==> config.mk <==
export PLATFORM = asap7
export DESIGN_NAME = coax_tx_framer_flat
export DESIGN_NICKNAME = d
export VERILOG_FILES = /design/src/rtl/coax_tx_framer_if.sv /design/src/rtl/coax_tx_framer.sv /design/src/flat_wrapper.sv
export SDC_FILE = /design/constraint.sdc
export NUM_CORES = 1
export LEC_CHECK = 0
export ABC_AREA = 0
export BUFFER_PORTS_ARGS = -buffer_cell BUFx2_ASAP7_75t_R
export CORE_ASPECT_RATIO = 0.5
export CORE_MARGIN = 1
export CORE_UTILIZATION = 25
export CORNER = TC
export CTS_BUF_LIST = BUFx8_ASAP7_75t_R
export DETAILED_ROUTE_END_ITERATION = 7
export GPL_TIMING_DRIVEN = 0
export PLACE_DENSITY = 0.46
export SLEW_MARGIN = 20
export SYNTH_ARGS = -nofsm -noshare
export SYNTH_HDL_FRONTEND = slang
export SYNTH_SLANG_ARGS = --single-unit
==> constraint.sdc <==
# times in ps, capacitances in fF
create_clock -name clk -period 310 [get_ports clk]
set_input_delay 0 -clock clk [delete_from_list [all_inputs] [get_ports clk]]
set_output_delay 0 -clock clk [all_outputs]
set_load 2 [all_outputs]
==> src/rtl/coax_tx_framer_if.sv <==
// Word handshake between the host command logic and the coax transmit framer.
// The producer drives data/load; the framer answers with ready (holding register empty).
interface coax_tx_framer_if #(
  parameter int DATA_WIDTH = 10
);
  logic [DATA_WIDTH-1:0] data;
  logic                  load;
  logic                  ready;

  modport master (output data, output load, input ready);
  modport slave  (input data, input load, output ready);
endinterface

==> src/rtl/coax_tx_framer.sv <==
// Manchester-coded coax frame serialiser: start sequence, one or more sync+data(+parity)
// words chained through a one-deep holding register, then an end sequence.
module coax_tx_framer #(
  parameter int CLOCKS_PER_BIT = 8,
  parameter int DATA_WIDTH     = 10,
  parameter int QUIESCE_BITS   = 6,
  parameter int PARITY_EN      = 1
) (
  input  logic              clk,
  input  logic              reset_n,
  coax_tx_framer_if.slave   bus,
  output logic              tx,
  output logic              active
);

  localparam int CNT_W    = $clog2(CLOCKS_PER_BIT) + 1;
  localparam int MAX_BITS = (QUIESCE_BITS > DATA_WIDTH) ? QUIESCE_BITS : DATA_WIDTH;
  localparam int IDX_W    = $clog2(MAX_BITS + 1);

  localparam logic [3:0] IDLE    = 4'd0;
  localparam logic [3:0] ALIGN   = 4'd1;
  localparam logic [3:0] QUIESCE = 4'd2;
  localparam logic [3:0] CV1     = 4'd3;
  localparam logic [3:0] CV2     = 4'd4;
  localparam logic [3:0] CV3     = 4'd5;
  localparam logic [3:0] SYNC    = 4'd6;
  localparam logic [3:0] DATA    = 4'd7;
  localparam logic [3:0] PARITY  = 4'd8;
  localparam logic [3:0] END0    = 4'd9;
  localparam logic [3:0] END1    = 4'd10;
  localparam logic [3:0] END2    = 4'd11;

  logic [CNT_W-1:0]      cnt;
  logic [3:0]            state;
  logic [IDX_W-1:0]      bit_idx;
  logic                  hold_valid;
  logic [DATA_WIDTH-1:0] hold_data;
  logic [DATA_WIDTH-1:0] shift_reg;
  logic                  par_bit;
  logic                  bit_strobe;
  logic                  first_half;
  logic                  last_bit;
  logic                  take_word;
  logic                  line_level;

  assign bit_strobe = (cnt == CNT_W'(CLOCKS_PER_BIT - 1));
  assign first_half = (cnt < CNT_W'(CLOCKS_PER_BIT / 2));

  // The word-boundary decision looks only at the registered hold_valid, so a load
  // landing on that very clk is captured but too late to extend the frame.
  assign last_bit  = bit_strobe && ((PARITY_EN != 0) ? (state == PARITY)
                                   : (state == DATA && bit_idx == IDX_W'(DATA_WIDTH - 1)));
  assign take_word = (bit_strobe && state == CV3) || (last_bit && hold_valid);

  assign bus.ready = ~hold_valid;
  assign active    = (state != IDLE);

  always_comb begin
    // NOTE: default assignment first so every path drives line_level and no latch is inferred.
    line_level = 1'b0;
    case (state)
      QUIESCE, CV2, SYNC: line_level = ~first_half;
      DATA:               line_level = shift_reg[DATA_WIDTH-1] ^ first_half;
      PARITY:             line_level = par_bit ^ first_half;
      END0:               line_level = first_half;
      CV3, END1, END2:    line_level = 1'b1;
      default:            line_level = 1'b0;
    endcase
  end

  // NOTE: non-blocking assignments so every register updates from the same pre-edge values.
  always_ff @(posedge clk) begin
    if (!reset_n) begin
      cnt        <= '0;
      state      <= IDLE;
      bit_idx    <= '0;
      hold_valid <= 1'b0;
      tx         <= 1'b0;
    end else begin
      cnt <= bit_strobe ? '0 : cnt + 1'b1;
      tx  <= line_level;

      if (take_word)
        hold_valid <= 1'b0;
      else if (bus.load && !hold_valid)
        hold_valid <= 1'b1;

      case (state)
        IDLE:    if (hold_valid) state <= ALIGN;
        ALIGN:   if (bit_strobe) begin
                   state   <= QUIESCE;
                   bit_idx <= '0;
                 end
        QUIESCE: if (bit_strobe) begin
                   if (bit_idx == IDX_W'(QUIESCE_BITS - 1)) state <= CV1;
                   else bit_idx <= bit_idx + 1'b1;
                 end
        CV1:     if (bit_strobe) state <= CV2;
        CV2:     if (bit_strobe) state <= CV3;
        CV3:     if (bit_strobe) state <= SYNC;
        SYNC:    if (bit_strobe) begin
                   state   <= DATA;
                   bit_idx <= '0;
                 end
        DATA:    if (bit_strobe) begin
                   if (bit_idx == IDX_W'(DATA_WIDTH - 1)) begin
                     if (PARITY_EN != 0) state <= PARITY;
                     else                state <= hold_valid ? SYNC : END0;
                   end else begin
                     bit_idx <= bit_idx + 1'b1;
                   end
                 end
        PARITY:  if (bit_strobe) state <= hold_valid ? SYNC : END0;
        END0:    if (bit_strobe) state <= END1;
        END1:    if (bit_strobe) state <= END2;
        END2:    if (bit_strobe) state <= IDLE;
        default: state <= IDLE;
      endcase
    end
  end

  // NOTE: datapath registers carry no reset; hold_valid and state qualify every use of them.
  always_ff @(posedge clk) begin
    if (bus.load && !hold_valid)
      hold_data <= bus.data;
    if (take_word) begin
      shift_reg <= hold_data;
      par_bit   <= ^hold_data;
    end else if (state == DATA && bit_strobe) begin
      shift_reg <= shift_reg << 1;
    end
  end

endmodule

==> src/flat_wrapper.sv <==
// flat-port wrapper written by rule: the top's interface ports become plain ports
module coax_tx_framer_flat 
#(
  parameter int CLOCKS_PER_BIT = 8,
  parameter int DATA_WIDTH     = 10,
  parameter int QUIESCE_BITS   = 6,
  parameter int PARITY_EN      = 1
)
  (clk, reset_n, tx, active, bus_data, bus_load, bus_ready);
  coax_tx_framer_if #(.DATA_WIDTH(DATA_WIDTH)) bus_i ();
  input  logic clk;
  input  logic reset_n;
  output logic tx;
  output logic active;
  input wire logic [$bits(bus_i.data)-1:0] bus_data;
  input wire logic [$bits(bus_i.load)-1:0] bus_load;
  output wire logic [$bits(bus_i.ready)-1:0] bus_ready;
  assign bus_i.data = bus_data;
  assign bus_i.load = bus_load;
  assign bus_ready = bus_i.ready;
  coax_tx_framer #(.CLOCKS_PER_BIT(CLOCKS_PER_BIT), .DATA_WIDTH(DATA_WIDTH), .QUIESCE_BITS(QUIESCE_BITS), .PARITY_EN(PARITY_EN)) u_core (.clk(clk), .reset_n(reset_n), .bus(bus_i), .tx(tx), .active(active));
endmodule
==> results.json, run 1 <==
{
  "worstHoldPathType": "in -> reg",
  "instance_count_along_the_most_critical_hold_path": 4,
  "yosys-top-cells-count": "35 x DFFHQNx1, 34 x INVx1, 17 x AND3x1",
  "grt_pass1_vias": 1889,
  "area_growth_pct": 17.2,
  "synth_fa_ha_area_share_pct": 0,
  "wl_per_cell_um": 1.76,
  "design.portCount": 16,
  "cp_top_family": "compound AO/OA/AOI/OAI gates",
  "critical_path_class": "reg -> reg",
  "power.total_uw": 470,
  "cpMaxStageDelayCell": "DFFHQNx1",
  "reg2reg_to": "u_core.bit_idx[2]",
  "antennaDiodeCount": 0,
  "die-area_um2": 160,
  "min_delay_worst_endpoint": "u_core.hold_data[6]",
  "synth_cell_type_count": 29,
  "r2r.worst_path.cells": 6,
  "p_sw_share_pct": 31.3,
  "cts_setup_buffers": 0,
  "dpl.hpwl_um": 386,
  "path_cells": "OR3x2 > OR2x2 > AO221x1 > BUFx6f > OA211x2 > AO221x2",
  "drt-m2-wl_um": 258,
  "number_of_vias_in_the_routed_layout": 2029,
  "route.antenna.remaining_nets": 0,
  "tightest_slew_ps": 65.1,
  "remaining_overflow_grt": 0,
  "finalMaxSlewViolations": 0,
  "synth_comb_area_leader": "compound AO/OA/AOI/OAI gates",
  "synth.area.top_cells": "DFFHQNx1 37%, XNOR2x2 6.9%, AND3x1 5.4%",
  "final_design_area_no_fill_um2": 32.5,
  "internal_power_uw": 323,
  "comb_power_share_pct": 38.5,
  "buffer_ports.inserted": 14,
  "die_width_um": 16.9,
  "grt_start_max_net_pins": 13,
  "clock_group_share_of_total_power_pct": 26.1,
  "start_util_pct": 25.6,
  "clk_root_buffer_cell": "BUFx8",
  "first_drt_iteration_drcs": 71,
  "cts_buffers": 5,
  "wl_m3_um": 236,
  "post-route-period-util_pct": 87.2,
  "ys.warnings.count": 1,
  "synth_cells": 218,
  "maximum_clock_skew_at_final_layout_ps": 1.96,
  "crit_path_end_kind": "register",
  "track_usage_pct": 4.41,
  "worstSetupStartpointType": "register",
  "clock_tree_from_tritoncts": "done",
  "setup_viol": 0,
  "outcome": "finished, final reports clean",
  "vias_per_cell": 6.61,
  "relSlewSlack_pct": 79.6,
  "postSynthAreaPerCell_um2": 0.127,
  "number_of_drc_violations_after_detailed_routing": 0,
  "finalHoldViolCount": 0,
  "cts.reportedPaths.clkPinSlew_ps": 16,
  "clkLatencyLatePin_ps": 48,
  "fin_tns_setup_ps": 0,
  "yosys.area_share.simple_pct": 21.5,
  "power.sequential.fraction_pct": 35.4,
  "cpPeakStageDelay_ps": 65,
  "row_count": 27,
  "max_freq_mhz": 3700,
  "ys_async_sr_fraction_pct": 0,
  "postLayoutCoreUtil_pct": 30.0,
  "drt-total-wl_um": 540,
  "finalNetCount": 265,
  "p_switching_uw": 147,
  "min_from": "bus_data[6]",
  "m4RoutedLength_um": 34,
  "clockBufferDepth": 2,
  "synth-main-ff-cell": "DFFHQNx1",
  "power.ir.vdd_worst_mv": 2.63,
  "synth-seq-cells": 35,
  "period_needed_ps": 270,
  "rsz0062_at_grt": "false",
  "postSynthNetCount": 231,
  "timing.rr.start": "u_core.cnt[0]",
  "detailedRoute.firstPassIterationCount": 4,
  "layout-drive-gt1-share_pct": 37.9,
  "wire_length_of_the_first_global_routing_pass_um": 882,
  "power_density_nw_per_um2": 14500,
  "die_y_um": 9.45,
  "synthDominantCellAreaShare_pct": 36.8,
  "yosysMostFrequentCell": "DFFHQNx1",
  "netlist_area_um2": 27.7,
  "critPathRequiredTime_ps": 353,
  "portion_of_the_post_synthesis_area_used_by_sequential_elements_pct": 36.8,
  "route.top_layer_used": "M5",
  "gp_congestion": 0.536,
  "yosys.area_share.xor_xnor_pct": 8.68,
  "path_buf_inv": 1,
  "timing.critical_path.arrival_ps": 314,
  "cts.sinks": 35,
  "complex_gate_fraction_of_the_synthesized_area_pct": 23.9,
  "cellLeakagePower_uw": 0.0286,
  "max-cap-violations": 0,
  "placeable_core_area_um2": 108,
  "regToRegSetupSlack_ps": 40,
  "crit_fanout": 7,
  "htree_levels": 2,
  "synth_area_leader_cell": "DFFHQNx1",
  "dpl-instance-area_um2": 30.3
}
## placed cells by master, fill, tap and decap left out, types with 2 or more instances in the layout
master,netlist,final
AND4x1,5,5
DFFHQNx1,35,35
AND2x2,6,6
AO32x1,4,4
OA21x2,12,12
AND5x1,2,2
NOR2x1,12,12
AOI21x1,3,3
OR2x2,4,4
AND3x1,17,17
XOR2x2,3,3
AO21x1,14,14
INVx1,34,34
OAI21x1,5,5
NAND2x1,5,5
OA211x2,8,8
BUFx2,7,34
BUFx8,0,6
XNOR2x2,12,12
AO221x1,10,10
OR3x1,6,6
BUFx6f,3,3
OR4x1,4,4
## power by group through the flow
stage / sequential (uW) / combinational (uW) / clock (uW)
3_3_place_gp: 171 / 179 / 0
3_5_place_dp: 171 / 179 / 0
6_report: 166 / 181 / 123
2_1_floorplan: 170 / 156 / 0
5_1_grt: 167 / 190 / 129
4_1_cts: 166 / 182 / 125
## cell families after synthesis
| kind of cell | Yosys count |
|---|---|
| buf+inv | 45 |
| compound gates | 58 |
| simple gates | 65 |
| flops | 35 |
| xor+xnor | 15 |
## worst max path at each step
stage          cells after the start             endpoint  slack [ps]       startpoint
5_1_grt                            6  u_core.shift_reg[6]          33  u_core.state[3]
6_report                           6    u_core.bit_idx[2]          40    u_core.cnt[0]
2_1_floorplan                      6    u_core.bit_idx[0]          52    u_core.cnt[0]
4_1_cts                            6    u_core.bit_idx[2]          40    u_core.cnt[0]
3_3_place_gp                       6  u_core.shift_reg[4]          42  u_core.state[3]
3_5_place_dp                       6    u_core.bit_idx[3]          42    u_core.cnt[0]
## per-stage QoR
stage               hold slack [ps]  cells  worst slack (ps)
global route                   1.14    307              32.8
global placement               27.3    286              42.4
detailed placement             27.9    286              41.7
finish                         2.22    307              39.7
CTS                           0.950    307              40.5
floorplan                      10.8    218              52.5
## tightest hold or removal path, delay by kind of cell
kind	cells	cell delay, ps
buffers and inverters	2	32
AO/OA/AOI/OAI	1	17
AND/OR/NAND/NOR	1	15
## area by class of cell
cell class,count,area [um^2]
well taps,54,1.57
clock inverters,2,0.190
flip-flops and latches,35,10.2
clock buffers,6,1.05
plain buffers,11,1.04
multi-input cells,138,15.0
repair buffers,27,1.97
fillers,507,75.7
inverters,34,1.49
## layer usage
metal | vias up | track usage (%)
M1 | 827 | -
M2 | 1106 | 10.6
M3 | 86 | 7.97
M4 | 10 | 1.82
M5 | 0 | 1.12
M6 | 0 | 0
M7 | - | 0
## timing repair
action | 4_1_cts | 5_1_grt
hold buffers | 13 | 0
setup endpoints to repair | 0 | 0
endpoints found under the hold margin | 12 | 0
gates resized for setup | 0 | 0
Power figures use the tool's default switching activity.
==> inputs of run 2 (changes only) <==
Settings changed: PLACE_DENSITY 0.46 to 0.47.
Clock period 310 ps to 220 ps, I/O delays scaled along.
==> run 2 against run 1 <==
The flow now finishes with violations (setup timing). Design area is 6.5% higher. Register-to-register slack worse by 73 ps. Sequential share of layout area is 1.9 points lower. Total power is 48% higher. Sequential power is 42% higher. Via count is 1.3% higher. Flip-flop and latch count stayed put. Critical path depth is 1 higher. Largest power group unchanged.
==> results.json, run 2 (synthesized netlist as in run 1, its figures left out) <==
{
  "design.portCount": 16,
  "layout.cells.most_common": "DFFHQNx1",
  "worstSetupStartpointType": "register",
  "setup_viol": 20,
  "wire_length_of_the_first_global_routing_pass_um": 920,
  "die-area_um2": 160,
  "cp.depth": 7,
  "max_freq_mhz": 3950,
  "antennaDiodeCount": 0,
  "clk_root_buffer_cell": "BUFx8",
  "cts.sinks": 35,
  "crit_fanout": 6,
  "first_drt_iteration_drcs": 100,
  "vias_per_cell": 6.33,
  "start_util_pct": 25.6,
  "m3_usage_pct": 8.68,
  "worstHoldPathType": "in -> reg",
  "outcome": "complete, but fails checks",
  "post-route-period-util_pct": 115,
  "number_of_drc_violations_after_detailed_routing": 0,
  "buffer_ports.inserted": 14,
  "worst_setup_path_startpoint": "u_core.state[1]",
  "mostFrequentLayoutCells": "34 x DFFHQNx1, 30 x BUFx2, 29 x INVx1, 20 x BUFx3, 16 x AND3x1",
  "finalHoldViolCount": 0,
  "timing.critical_path.arrival_ps": 299,
  "placeable_core_area_um2": 108,
  "power.ir.vdd_worst_mv": 3.87,
  "relSlewSlack_pct": 79.5,
  "row_count": 27,
  "cpMaxStageDelayCell": "DFFHQNx1",
  "die_width_um": 16.9,
  "cp_top_family": "compound AO/OA/AOI/OAI gates",
  "htree_levels": 2,
  "grt_util_m4_pct": 1.77,
  "postLayoutCoreUtil_pct": 32.0,
  "detailedRoute.firstPassIterationCount": 3,
  "max-cap-violations": 0,
  "number_of_vias_in_the_routed_layout": 2056,
  "rsz0062_at_grt": "true",
  "instance_count_along_the_most_critical_hold_path": 4,
  "route.antenna.remaining_nets": 0,
  "clockBufferDepth": 2,
  "remaining_overflow_grt": 0,
  "finalNetCount": 283,
  "critPathRequiredTime_ps": 266,
  "power_density_nw_per_um2": 20100,
  "final_design_area_no_fill_um2": 34.6,
  "r2r.worst_path.cells": 7,
  "path_cells": "BUFx6f > NOR2x2 > AND3x4 > AO221x1 > BUFx6f > OA211x2 > AO221x2",
  "timing.final.ws_setup_ps": -33.2,
  "timing.rr.start": "u_core.state[1]",
  "maximum_clock_skew_at_final_layout_ps": 2.40,
  "cts_buffers": 5,
  "crit_path_end_kind": "register",
  "cts.reportedPaths.clkPinSlew_ps": 17,
  "grt_start_max_net_pins": 13,
  "dpl.hpwl_um": 380,
  "min_from": "bus_data[5]",
  "period_needed_ps": 253,
  "m2_layer_usage_reported_by_global_route_pct": 10.8,
  "power.total_uw": 694,
  "failing_checks": "setup timing",
  "clock_tree_from_tritoncts": "done",
  "path_buf_inv": 2,
  "layout-drive-gt1-share_pct": 45.4,
  "tightest_slew_ps": 65.6,
  "drt-total-wl_um": 566,
  "track_usage_pct": 4.59,
  "dpl-instance-area_um2": 30.4,
  "area_growth_pct": 24.8,
  "cpPeakStageDelay_ps": 59,
  "clkLatencyLatePin_ps": 48,
  "critical_path.most_common_cell": "BUFx6f",
  "wl_per_cell_um": 1.74,
  "cellLeakagePower_uw": 0.0330,
  "top_usage_layer": "M2",
  "grt_pass1_vias": 1990,
  "fin_worst_hold_slack_ps": 1.39,
  "die_y_um": 9.45,
  "gp_congestion": 0.521,
  "critical_path_class": "reg -> reg",
  "fill_cells": 528,
  "finalMaxSlewViolations": 0
}
run 2: cell types whose count changed in the layout (fill, tap and decap cells not counted), moves of 3 or more:
cell | previous run | this run
BUFx2 | 34 | 30
BUFx6f | 3 | 6
INVx1 | 34 | 29
BUFx3 | 1 | 20
INVx2 | 0 | 4
run 2: tightest hold or removal path: stages:
cell,delay (ps)
BUFx2,15
BUFx2,17
AND3x1,15
AO21x1,17
run 2: per-layer routing:
metal	routed length, um	vias up
M1	-	863
M2	266	1104
M3	251	78
M4	37	11
M5	10	0
M6	0	0
M7	0	-
run 2: power breakdown:
group	total (uW)	leakage (uW)	switching (uW)	internal, uW
Combinational	284	0.0235	125	159
Clock	174	0.00166	76.5	97.6
Sequential	236	0.00787	16.2	220
Total	694	0.0330	217	477
run 2: timing repair:
action,CTS,global route
gates cloned,2,0
setup buffers,15,1
resized for setup,13,1
hold buffers,13,0
pin swaps,15,9
setup endpoints to repair,23,22
hold endpoints to repair,13,0
run 2: per-stage QoR:
| step | TNS, ps | instances | setup slack [ps] |
|---|---|---|---|
| 2_1_floorplan | -376 | 218 | -37.2 |
| 3_3_place_gp | -651 | 286 | -45.4 |
| 3_5_place_dp | -653 | 286 | -47.9 |
| 4_1_cts | -459 | 324 | -34.4 |
| 5_1_grt | -573 | 325 | -37.8 |
| 6_report | -451 | 325 | -33.2 |
run 2: final timing paths:
kind,slack [ps],to
min,1,u_core.hold_data[5]
max,-33,u_core.bit_idx[2]
max reg2reg,-33,u_core.bit_idx[2]
min reg2reg,73,u_core.shift_reg[4]
run 2: area by class of cell:
type                    count  area [um^2]  area share, %
plain buffers              11         1.21           3.50
well taps                  54         1.57           4.55
clock buffers               6         1.05           3.03
clock inverters             2        0.190          0.548
inverters                  34         1.57           4.55
multi-input cells         138         15.2           43.9
repair buffers             45         3.60           10.4
flip-flops and latches     35         10.2           29.5
==> inputs of run 3 (changes only) <==
Settings changed: CTS_BUF_LIST BUFx8_ASAP7_75t_R to BUFx4_ASAP7_75t_R BUFx8_ASAP7_75t_R.
==> run 3 against run 2 <==
The run still ends with setup timing unresolved. Utilization up 1.8 points. Flip-flop and latch count unchanged. Count of clock-buffer cells in the layout unchanged. Design area up 5.7%. First-iteration DRC count down 27%. Sequential share of layout area down 1.6 points. Die area unchanged. Maximum frequency down 0.12%. Largest cell class unchanged. Largest power group unchanged.
==> results.json, run 3 (synthesized netlist as in run 1, its figures left out) <==
{
  "outcome": "complete, but fails checks",
  "failing_checks": "setup timing",
  "cts_buffers": 5,
  "remaining_overflow_grt": 0,
  "maximum_clock_skew_at_final_layout_ps": 3.66,
  "start_util_pct": 25.6,
  "wl_per_cell_um": 1.65,
  "dpl.hpwl_um": 380,
  "finalNetCount": 310,
  "htree_levels": 2,
  "min_delay_worst_endpoint": "u_core.tx",
  "final_design_area_no_fill_um2": 36.6,
  "cts.sinks": 35,
  "relSlewSlack_pct": 81.5,
  "min_from": "reset_n",
  "clock_tree_from_tritoncts": "done",
  "power.sequential.fraction_pct": 34.2,
  "number_of_vias_in_the_routed_layout": 2188,
  "first_drt_iteration_drcs": 73,
  "die-area_um2": 160,
  "power.ir.vdd_worst_mv": 3.44,
  "detailedRoute.firstPassIterationCount": 4,
  "setup_viol": 21,
  "dpl-instance-area_um2": 30.4,
  "power_density_nw_per_um2": 18700,
  "layout.cells.most_common": "BUFx2",
  "track_usage_pct": 4.74,
  "post-route-period-util_pct": 115,
  "antennaDiodeCount": 0,
  "route.antenna.remaining_nets": 0,
  "layout-drive-gt1-share_pct": 50.7,
  "grt_start_max_net_pins": 13,
  "clock_group_share_of_total_power_pct": 19.7,
  "regArea_um2": 10.2,
  "p_switching_uw": 224,
  "rsz0062_at_grt": "true",
  "design.portCount": 16,
  "internal_power_uw": 462,
  "cts.reportedPaths.clkPinSlew_ps": 25,
  "instances_no_fill": 352,
  "die_width_um": 16.9,
  "detailedPlace.worstSlack_ps": -47.9,
  "worstHoldPathType": "in -> reg",
  "drt-m2-wl_um": 268,
  "regToRegSetupSlack_ps": -33,
  "timing.critical_path.arrival_ps": 308,
  "m4RoutedLength_um": 33,
  "worstSetupStartpointType": "register",
  "number_of_drc_violations_after_detailed_routing": 0,
  "fin_tns_setup_ps": -491,
  "finalHoldViolCount": 0,
  "buffer_ports.inserted": 14,
  "placed_cells_incl_taps": 286,
  "gp_congestion": 0.521,
  "tightest_slew_ps": 59.1,
  "comb_power_share_pct": 46.0,
  "vias_per_cell": 6.22,
  "clk_root_buffer_cell": "BUFx4",
  "mostFrequentLayoutCells": "50 x BUFx2, 34 x DFFHQNx1, 28 x INVx1, 24 x BUFx3, 16 x AND3x1",
  "timing.final.ws_setup_ps": -33.5,
  "die_y_um": 9.45,
  "critPathRequiredTime_ps": 274,
  "instance_count_along_the_most_critical_hold_path": 4,
  "finalMaxSlewViolations": 0,
  "grt_pass1_vias": 2059,
  "r2r.worst_path.cells": 6,
  "period_needed_ps": 253,
  "timing.rr.start": "u_core.cnt[1]",
  "clkLatencyLatePin_ps": 57,
  "row_count": 27,
  "wl_m3_um": 268,
  "wire_length_of_the_first_global_routing_pass_um": 949,
  "crit_path_end_kind": "register",
  "max-cap-violations": 0,
  "p_sw_share_pct": 32.6,
  "area_growth_pct": 32.0,
  "multi_input_area_um2": 15.2,
  "crit_fanout": 6,
  "clockBufferDepth": 2,
  "fill_cells": 531,
  "drt-total-wl_um": 581,
  "placeable_core_area_um2": 108,
  "cellLeakagePower_uw": 0.0358,
  "max_freq_mhz": 3940,
  "critical_path_class": "reg -> reg",
  "reg2reg_to": "u_core.bit_idx[2]"
}
==> run 3: changes by cell type in the layout (fill, tap and decap cells not counted), sizes merged <==
| cell | previous run | this run |
|---|---|---|
| BUF | 62 | 89 |
==> run 3: repair_timing <==
| item | CTS | global route |
|---|---|---|
| gates cloned | 2 | 0 |
| pin swaps | 10 | 13 |
| resized for setup | 21 | 3 |
| setup endpoints to repair | 27 | 22 |
| hold buffers | 32 | 0 |
| setup buffers | 18 | 6 |
| hold endpoints to repair | 14 | 0 |
==> run 3: worst max path at each step <==
stage	startpoint	to	slack, ps	depth (start not counted)
2_1_floorplan	u_core.cnt[0]	u_core.bit_idx[2]	-37	6
3_3_place_gp	u_core.cnt[2]	u_core.bit_idx[3]	-45	6
3_5_place_dp	u_core.cnt[0]	u_core.bit_idx[3]	-48	6
4_1_cts	u_core.cnt[1]	u_core.bit_idx[2]	-35	6
5_1_grt	u_core.cnt[1]	u_core.bit_idx[2]	-38	6
6_report	u_core.cnt[1]	u_core.bit_idx[2]	-33	6
==> run 3: layout make-up <==
| type | count | share of cell area, % |
|---|---|---|
| Buffer | 11 | 3.43 |
| Clock buffer | 6 | 1.87 |
| Clock inverter | 2 | 0.518 |
| Inverter | 34 | 4.58 |
| Multi-Input combinational cell | 138 | 41.5 |
| Sequential cell | 35 | 27.9 |
| Tap cell | 54 | 4.30 |
| Timing Repair Buffer | 72 | 15.9 |
==> run 3: power by group through the flow <==
| stage | combinational, uW | clock [uW] | sequential, uW |
|---|---|---|---|
| 3_5_place_dp | 254 | 0 | 240 |
| 2_1_floorplan | 222 | 0 | 239 |
| 4_1_cts | 304 | 137 | 234 |
| 6_report | 315 | 135 | 235 |
| 5_1_grt | 329 | 144 | 236 |
| 3_3_place_gp | 254 | 0 | 240 |
==> run 3: critical path: stages (launching register included) <==
cell      delay, ps
DFFHQNx1         58
OR3x2            43
OR2x2            28
AO221x1          34
BUFx6f           21
OA211x2          31
AO221x2          35
==> run 3: per-layer routing <==
| layer | part of all wire (%) | vias to the layer above | GRT usage [%] |
|---|---|---|---|
| M4 | 5.7 | 12 | 1.75 |
| M5 | 1.9 | 0 | 1.23 |
| M3 | 46 | 77 | 9.27 |
| M7 | 0 | - | 0 |
| M2 | 46 | 1182 | 10.7 |
| M1 | - | 917 | - |
| M6 | 0 | 0 | 0 |
==> run 3: per-stage QoR <==
step	hold slack, ps	power, uW	utilization [%]
2_1_floorplan	10.8	461	-
3_3_place_gp	27.3	494	28.1
3_5_place_dp	27.6	494	28.1
4_1_cts	0.313	675	33.2
5_1_grt	1.08	709	33.8
6_report	0.0902	685	33.8
